**config.mk**
```make
export PLATFORM = ihp-sg13g2
export DESIGN_NAME = sat_counter
export DESIGN_NICKNAME = d
export VERILOG_FILES = /design/src/rtl/sat_counter.sv
export SDC_FILE = /design/constraint.sdc
export NUM_CORES = 1
export LEC_CHECK = 0
export BUFFER_PORTS_ARGS = -buffer_cell sg13g2_buf_4
export CORE_AREA = 20 20 83 86
export CTS_BUF_LIST = sg13g2_buf_16
export DETAILED_ROUTE_END_ITERATION = 10
export DIE_AREA = 0 0 103 106
export GPL_TIMING_DRIVEN = 0
export SLEW_MARGIN = 20
export SYNTH_ARGS = -nofsm -noshare
export SYNTH_HDL_FRONTEND = slang
export SYNTH_SLANG_ARGS = --single-unit
export TNS_END_PERCENT = 5
```
**constraint.sdc**
```tcl
create_clock -name clk -period 1.3 [get_ports clk]
set_input_delay 0.13 -clock clk [delete_from_list [all_inputs] [get_ports clk]]
set_output_delay 0.13 -clock clk [all_outputs]
set_load 0.02 [all_outputs]
```
**src/rtl/sat_counter.sv**
```systemverilog
// sat_counter: saturating up-counter with synchronous clear that still applies the same-cycle increment
//   clk, rst_n : clock, async active-low reset
//   clr        : load 0 (then add inc)
//   inc        : count one event
//   count      : current value, sticks at all-ones
module sat_counter #(
  parameter int W = 8
) (
  input  logic         clk,
  input  logic         rst_n,
  input  logic         clr,
  input  logic         inc,
  output logic [W-1:0] count
);
  always_ff @(posedge clk or negedge rst_n)
    if (!rst_n) count <= '0;
    else count <= clr ? W'(inc) : count + W'(inc & ~&count);
endmodule

```
# Yosys cells after proc, flatten, opt, wreduce, memory -nomap -nowiden
# Cells that the tools add are included.
# word_totals
reg_bits	8
inputBits	4
output_inout_bits	8
word_cells	6
# classes
addsub	1
n_mux	1
bitwise	1
n_reduce_logical	2
# op_table
cell	count
adder 8 x 1 -> 8 bit	1
two-way mux 8 bit	1
AND reduction 8 bit	1
bitwise AND 1 bit	1
zero test 1 bit	1

# Longest topological paths before layout
# Gate-level depths: netlist (run 1).
# logic_depth
word_depth	5
ltp_mapped	3

# Worst setup path after synthesis (run 1)
# Ideal clock, no wire load.
# synth_path
kind	register to register
startpoint	register count[1]
endpoint	register count[5]
setup_time_ns	0.122
arrival_time_ns	0.805
required_time_ns	1.178
slack_ns	0.373
stages_incl_launch_ff	4
path_buffers	0
synth_period_minus_slack_ns	0.927
path_cell_list	dfrbpq_1 -> nand4_1 -> nor4_2 -> mux2_1
# synth_via
elab_chain_len	5
# synth_rtl
element	line	rtl
from (decl)	13	output logic [W-1:0] count
from (signal assigned)	17	else count <= clr ? W'(inc) : count + W'(inc & ~&count);
AND reduction 8 bit	17	
zero test 1 bit	17	
bitwise AND 1 bit	17	
adder 8 x 1 -> 8 bit (*)	17	
two-way mux 8 bit (*)	17	
# Mark *: on every way between the ends. The rest lies on a longest branch, timed or not.

# Worst setup path in the final report (run 1)
# Ends and elaborated chain as after synthesis.

==> metrics.csv, run 1 <==
stage,metric,value,unit
layout,drive_above_1_share,0.259,
clock_tree,cts_buffer_depth,2,
place,port-buffer-count,11,
layout,fin_cells,58,
timing,maxSlewViolCount,0,
worst_setup_path,worst_path_max_delay_cell,nand4_1,
power,p_per_area,768,nW/um^2
yosys,synthDistinctLibCells,14,
die,dieArea,10900,sq um
worst_setup_path,path_max_fanout,6,
yosys,ys_seq_area_frac,0.533,
die,start_util,0.195,
clock_tree,path_clk_slew,0.02,ns
yosys,synth-warning-count,1,
grt,grt_pass1_vias,357,
layout,final_area,1040,sq um
routing,remaining_drc_errors,0,
clock_tree,ctsResizeCount,0,
power,clock_power_share,0.522,
timing,hold_ws,0.148,ns
grt,antenna_found_initial,0,
power,power_frac_seq,0.436,
grt,grt_use_total,0.0206,
die,n_tap_cell,0,
job,cap_viol_max_count,0,
layout,antenna_cells,0,
worst_setup_path,r2r_start,count[1],
place,placedCellCount,55,
clock_tree,cts_tree,built,
min_path,worst_hold_path_type,primary input to flop,
clock_tree,numCtsBuffers,3,
grt,grt_pass1_wl,2.37,mm
worst_setup_path,cp.arrival,0.96,ns
yosys,syn-num-nets,47,
yosys,netlist_area,735,sq um
yosys,synth.largest_area_cell,dfrbpq_1,
place,gp_congestion,0.502,
clock_tree,htree_levels,1,
power,swShare,0.131,
yosys,synth_area_leaders,"dfrbpq_1 53%, a21oi_1 7.4%, nor3_1 6.2%",
timing,finalHoldViolations,0,
layout,largest_reg_flops,8,
routing,drt-initial-drc-count,20,
die,rows,16,
worst_setup_path,required,1.30,ns
routing,ant_nets,0,
worst_setup_path,path_cells,nand4_1 -> nor4_2 -> mux2_1,
worst_setup_path,setup.worst_path.start,count[1],
min_path,worstHoldStart,clr,
yosys,netlist_instances,43,
layout,layout_common_cells,"11 x buf_4, 8 x dfrbpq_1, 6 x a21oi_1, 5 x nor3_1",
yosys,synth_seq_cells,8,
die,fp.coreArea,3770,sq um
layout,largest_register,count,
power,ir_drop,2.15,mV
timing,fin_tns_setup,0,ns
layout,reg_top3,count x8,
routing,drt-vias-per-instance,6.24,
clock_tree,cts_setup_buffers,0,
die,die_h,106,um
power,p_leak,177,nW
power,p_int,0.000692,W
clock_tree,clk_latency,0.12,ns
worst_setup_path,slowest_delay,0.24,ns
run_status,status,finished clean,
routing,wl_per_cell,25.2,um
routing,routed_wl,1.46,mm
timing,fmax,1040,MHz
timing,relSlewSlack,0.912,
timing,fin_crit_sh,0.739,
power,power_switching,0.000105,W
clock_tree,cts_hold_buf,0,
die,ioPinCount,12,
grt,overflow,0,
routing,vias,362,
clock_tree,root_buffer,buf_16,
timing,rsz0062_at_grt,no,
timing,finalSetupViolCount,0,
worst_setup_path,path_class,flop to flop,
routing,first_pass_iters,2,
yosys,avgSynthCellArea,17.1,sq um
die,die_w,103,um
worst_setup_path,end_kind,flop,
yosys,yosys.area.top_type_share,0.533,
place,placed_area,902,sq um
timing,period_minus_slack,0.961,ns
timing,drv_fanout,0,
clock_tree,clock_sinks,8,
place,dp_hpwl,1.15,mm
grt,grt_max_degree,9,
timing,max_slew.worst_pin.slew,0.220,ns
timing,clock_skew,0.000319,ns
layout,layout_commonest_cell,buf_4,
layout,final_nets,64,
power,combPwrFrac,0.042,
worst_setup_path,start_kind,flop,
layout,area_growth,41.2,%
[kinds of logic after synthesis]
group | synth area share
buf+inv | 0.0296
compound gates | 0.0938
flops | 0.533
simple gates | 0.319
mux | 0.0247
[metal layers]
layer	track usage	up-vias	share of wire	wire length, um
Metal1	-	195	-	-
Metal5	0	-	0	0
Metal3	0.0326	2	0.48	704
Metal2	0.0529	165	0.51	749
Metal4	0	0	0.0034	5
[critical path, delay by kind of cell, from the launching register on]
family / cells / cell delay, ns
flops: 1 / 0.23
mux: 1 / 0.20
simple gates: 2 / 0.41
[synthesized netlist by cell type (all sizes together)]
cell type and number:
dfrbpq 8, a21oi 6, nor3 5, and2 4, inv 4, nand3 3, nor2 3, and4 2
nand4 2, nor2b 2, a221oi 1, and3 1, mux2 1, nor4 1
[power groups by stage]
stage	combinational (W)	clock [W]	sequential [W]
after CTS	0.0000339	0.000421	0.000348
after global routing	0.0000371	0.000429	0.000349
after detailed placement	0.0000336	0	0.000350
after global placement	0.0000321	0	0.000349
after floorplan	0.00000803	0	0.000352
final	0.0000334	0.000416	0.000348
[final timing paths]
kind | to | slack, ns | cells after the start
worst max-delay path | count[5] | 0.34 | 3
worst min-delay path | count[7] | 0.15 | 2
worst max register to register | count[5] | 0.34 | 3
worst min register to register | count[7] | 0.33 | 2
max in group asynchronous | count[7] | 1.05 | 1
min in group asynchronous | count[2] | 0.23 | 1
[through the flow]
step                      setup slack [ns]  power [W]   util
after floorplan                      0.373   0.000360      -
after global placement               0.358   0.000381  0.237
after detailed placement             0.339   0.000383  0.239
after CTS                            0.328   0.000803  0.275
after global routing                 0.232   0.000815  0.275
final                                0.339   0.000797  0.275
[layout make-up]
type,count,area [sq um]
clock buffers,3,136
fillers,259,2740
inverters,4,21.8
multi-input cells,31,321
flip-flops and latches,8,392
repair buffers,12,167
No activity file was read; power rests on OpenSTA's default activity.
==> inputs of run 2 (changes only) <==
clock period = 0.9 ns   (was 1.3 ns; I/O delays follow)
==> metrics.csv, run 2 (synthesis results as in run 1) <==
stage,metric,value,unit
worst_setup_path,start_kind,flop,
die,fp.coreArea,3770,sq um
die,die_h,106,um
grt,grt_max_degree,9,
routing,ant_nets,0,
timing,drv_fanout,0,
layout,area_growth,44.0,%
clock_tree,clock_sinks,8,
layout,layout_commonest_cell,buf_4,
worst_setup_path,cp.arrival,0.85,ns
power,p_per_area,1110,nW/um^2
layout,fill_cells,266,
die,ioPinCount,12,
routing,first_pass_iters,4,
grt,antenna_found_initial,0,
timing,max_slew.worst_pin.slew,0.163,ns
run_status,status,finished clean,
clock_tree,cts_hold_buf,0,
place,port-buffer-count,11,
worst_setup_path,worst_path_max_delay_cell,dfrbpq_2,
min_path,worst_hold_path_type,primary input to flop,
layout,largest_reg_flops,8,
timing,finalSetupViolCount,0,
grt,gr-usage-metal4,0,
grt,top_usage_layer,Metal2,
die,die_w,103,um
layout,largest_register,count,
die,start_util,0.195,
grt,grt_pass1_wl,2.40,mm
worst_setup_path,path_max_fanout,6,
worst_setup_path,required,0.90,ns
clock_tree,cts_buffer_depth,2,
die,rows,16,
clock_tree,htree_levels,1,
grt,grt_pass1_vias,365,
timing,rsz0062_at_grt,yes,
timing,maxSlewViolCount,0,
grt,grt_use_metal2,0.0570,
clock_tree,clk_latency,0.12,ns
worst_setup_path,path_cells,nand4_1 -> nor4_2 -> mux2_1,
clock_tree,numCtsBuffers,3,
die,n_tap_cell,0,
timing,fin_ws,0.0460,ns
timing,finalHoldViolations,0,
routing,drt-initial-drc-count,35,
grt,grt_use_total,0.0212,
routing,routed_wl,1.51,mm
place,place_ws,-0.0831,ns
routing,vias,363,
timing,hold_ws,0.100,ns
job,cap_viol_max_count,0,
routing,wl_per_cell,25.1,um
clock_tree,root_buffer,buf_16,
timing,fin_crit_sh,0.949,
worst_setup_path,slowest_delay,0.21,ns
timing,relSlewSlack,0.935,
layout,antenna_cells,0,
die,dieArea,10900,sq um
timing,fmax,1170,MHz
layout,reg_top3,count x8,
routing,drt-vias-per-instance,6.05,
clock_tree,cts_tree,built,
power,p_leak,176,nW
grt,use_metal3,0.0316,
routing,remaining_drc_errors,0,
worst_setup_path,path_class,flop to flop,
grt,overflow,0,
worst_setup_path,end_kind,flop,
timing,clock_skew,0.000887,ns
layout,final_nets,65,
clock_tree,path_clk_slew,0.02,ns
timing,period_minus_slack,0.854,ns
layout,drive_above_1_share,0.317,
layout,layout_common_cells,"11 x buf_4, 6 x a21oi_1, 5 x inv_1, 5 x nor3_1, 5 x dfrbpq_1",
power,ir_drop,1.69,mV
place,gp_congestion,0.492,
-- run 2: cell types whose count changed in the layout (fill, tap and decap cells not counted), sizes merged --
cell | before | now
buf | 15 | 16
inv | 4 | 5
-- run 2: per-layer routing --
layer	routed length, um	vias up
Metal1	-	198
Metal2	820	163
Metal3	683	2
Metal4	3	0
Metal5	0	-
-- run 2: final cells by class --
type | count | area, sq um | share of cell area
repair buffers | 13 | 174 | 0.165
multi-input cells | 31 | 323 | 0.305
clock inverters | 1 | 5.44 | 0.00515
flip-flops and latches | 8 | 397 | 0.376
inverters | 4 | 21.8 | 0.0206
clock buffers | 3 | 136 | 0.129
-- run 2: critical path, delay by kind of cell, from the launching register on --
family	cells	cell delay [ns]
flip-flops	1	0.21
multiplexers	1	0.19
AND/OR/NAND/NOR	2	0.33
-- run 2: through the flow --
stage,instances,TNS (ns),total power [W],instance area (sq um),utilization
floorplan,43,-0.0198,0.000524,740,-
global placement,54,-0.0523,0.000554,900,0.238
detailed placement,55,-0.0831,0.000557,907,0.240
CTS,60,0,0.00118,1060,0.280
global route,60,-0.0222,0.00120,1060,0.280
finish,60,0,0.00117,1060,0.280
-- run 2: path summary, 6_finish.rpt --
path                       depth (start not counted)  slack, ns      from        to
min reg2reg                                        2       0.32  count[1]  count[1]
max reg2reg                                        3       0.05  count[1]  count[5]
max                                                3       0.05  count[1]  count[5]
max in group asynchronous                          1       0.69     rst_n  count[2]
min in group asynchronous                          1       0.19     rst_n  count[7]
min                                                2       0.10       clr  count[7]
-- run 2: timing repair --
item | CTS | global route
resized for setup | 0 | 1
setup endpoints to repair | 1 | 1
setup buffers | 1 | 0
pin swaps | 2 | 1
-- run 2: power by group --
part / switching [W] / internal [W] / total (W)
Combinational: 0.0000249 / 0.0000234 / 0.0000483
Sequential: 0.00000872 / 0.000496 / 0.000505
Clock: 0.000129 / 0.000487 / 0.000617
==> inputs of run 3 (changes only) <==
CELL_PAD_IN_SITES_DETAIL_PLACEMENT = 0   (was unset)
CELL_PAD_IN_SITES_GLOBAL_PLACEMENT = 2   (was unset)
PLACE_DENSITY_LB_ADDON = 0.1   (was unset)
==> metrics.csv, run 3 (synthesis results as in run 1) <==
stage,metric,value,unit
die,die_h,106,um
power,swShare,0.141,
worst_setup_path,path_cells,nand4_1 -> nor4_2 -> mux2_1,
worst_setup_path,path_class,flop to flop,
timing,maxSlewViolCount,0,
routing,wl_per_cell,25.7,um
routing,drt-initial-drc-count,6,
power,p_per_area,1080,nW/um^2
timing,period_minus_slack,0.846,ns
routing,vias,375,
routing,ant_nets,0,
layout,antenna_cells,0,
layout,layout_commonest_cell,buf_4,
grt,gr-usage-metal4,0,
clock_tree,path_clk_slew,0.02,ns
die,ioPinCount,12,
power,power_switching,0.000166,W
place,placed_area,907,sq um
die,dieArea,10900,sq um
min_path,worstHoldStart,clr,
worst_setup_path,cpLargestDelayFamily,simple AND/OR/NAND/NOR gates,
layout,largest_reg_flops,8,
power,p_leak,176,nW
layout,multi_input_area,323,sq um
worst_setup_path,ff2ff_path_depth,3,
layout,largest_register,count,
job,cap_viol_max_count,0,
clock_tree,cts_hold_buf,0,
routing,routed_wl,1.62,mm
die,n_tap_cell,0,
layout,fill_cells,255,
place,port-buffer-count,11,
grt,grt_use_metal2,0.0492,
power,power_frac_seq,0.431,
grt,overflow,0,
grt,grt_use_total,0.0230,
die,die_w,103,um
worst_setup_path,start_kind,flop,
power,ir_drop,14.3,mV
grt,grt_max_degree,9,
die,rows,16,
routing,drt-vias-per-instance,5.95,
worst_setup_path,worstSetupEndpoint,count[5],
layout,final_area,1080,sq um
clock_tree,root_buffer,buf_16,
worst_setup_path,path_buf_inv,0,
clock_tree,cts_tree,built,
timing,fin_ws,0.0544,ns
timing,fin_crit_sh,0.940,
worst_setup_path,required,0.90,ns
grt,use_metal3,0.0434,
layout,layout_common_cells,"11 x buf_4, 6 x a21oi_1",
clock_tree,htree_levels,1,
grt,top_usage_layer,Metal2,
layout,seqCellArea,401,sq um
layout,fin_cells,63,
timing,fmax,1180,MHz
timing,finalSetupViolCount,0,
layout,drive_above_1_share,0.333,
place,dp_hpwl,1.23,mm
power,clock_power_share,0.528,
die,fp.coreArea,3770,sq um
layout,reg_top3,count x8,
timing,rsz0062_at_grt,yes,
routing,remaining_drc_errors,0,
clock_tree,clk_latency,0.12,ns
grt,antenna_found_initial,0,
worst_setup_path,r2r_start,count[1],
run_status,status,finished clean,
layout,final_nets,68,
grt,grt_pass1_wl,2.54,mm
worst_setup_path,end_kind,flop,
worst_setup_path,cp.arrival,0.85,ns
grt,grt_pass1_vias,395,
worst_setup_path,r2r-end,count[5],
worst_setup_path,r2r_setup_slack,0.05,ns
worst_setup_path,cp.depth,3,
min_path,worst_hold_path_type,primary input to flop,
layout,area_growth,47.4,%
die,start_util,0.195,
timing,max_slew.worst_pin.slew,0.163,ns
routing,first_pass_iters,3,
clock_tree,numCtsBuffers,3,
timing,drv_fanout,0,
clock_tree,cts_buffer_depth,2,
layout,final_util,0.287,
worst_setup_path,setup.worst_path.start,count[1],
place,place_ws,-0.0878,ns
place,gp_congestion,0.511,
worst_setup_path,path_max_fanout,6,
power,p_int,0.00101,W
worst_setup_path,slowest_delay,0.21,ns
timing,relSlewSlack,0.935,
place,placedCellCount,55,
timing,finalHoldViolations,0,
worst_setup_path,worst_path_max_delay_cell,dfrbpq_2,
clock_tree,clock_sinks,8,
timing,clock_skew,0.000788,ns
power,combPwrFrac,0.041,
[run 3: final cells by class]
| class | count | share of cell area |
|---|---|---|
| multi-input combinational | 31 | 0.298 |
| inverter | 4 | 0.0201 |
| clock buffer | 3 | 0.126 |
| timing repair buffer | 16 | 0.181 |
| clock inverter | 1 | 0.00503 |
| sequential | 8 | 0.370 |
[run 3: power groups by stage]
stage          Clock, W  Combinational [W]  Sequential [W]
4_1_cts        0.000629          0.0000504        0.000505
3_5_place_dp          0          0.0000504        0.000508
3_3_place_gp          0          0.0000491        0.000509
2_1_floorplan         0          0.0000117        0.000512
5_1_grt        0.000645          0.0000542        0.000507
6_report       0.000620          0.0000487        0.000505
[run 3: layer usage]
layer / wire length (um) / part of all wire
Metal2: 740 / 0.46
Metal3: 879 / 0.54
Metal4: 0 / 0
Metal5: 0 / 0
[run 3: worst register-to-register path: stages (launching register included)]
cell,delay [ns]
dfrbpq_2,0.21
nand4_1,0.18
nor4_2,0.15
mux2_1,0.19
[run 3: repair_timing]
item                                   in CTS  in global routing
setup buffers                               1                  3
setup endpoints to repair                   1                  3
pin swaps                                   2                  3
gates resized for setup                     0                  3
endpoints found under the hold margin       0                  0
[run 3: stage by stage]
| stage | setup TNS [ns] | total power [W] | hold WS [ns] |
|---|---|---|---|
| after floorplan | -0.0198 | 0.000524 | 0.143 |
| after global placement | -0.0882 | 0.000558 | 0.270 |
| after detailed placement | -0.0878 | 0.000559 | 0.224 |
| after CTS | 0 | 0.00118 | 0.0974 |
| after global routing | -0.0210 | 0.00121 | 0.101 |
| final | 0 | 0.00117 | 0.0996 |
[run 3: worst min-delay path by stage]
stage / depth (start not counted) / end / slack (ns)
2_1_floorplan: 1 / count[7] / 0.14
3_3_place_gp: 2 / count[7] / 0.27
3_5_place_dp: 2 / count[7] / 0.22
4_1_cts: 2 / count[7] / 0.1
5_1_grt: 2 / count[7] / 0.10
6_report: 2 / count[7] / 0.1
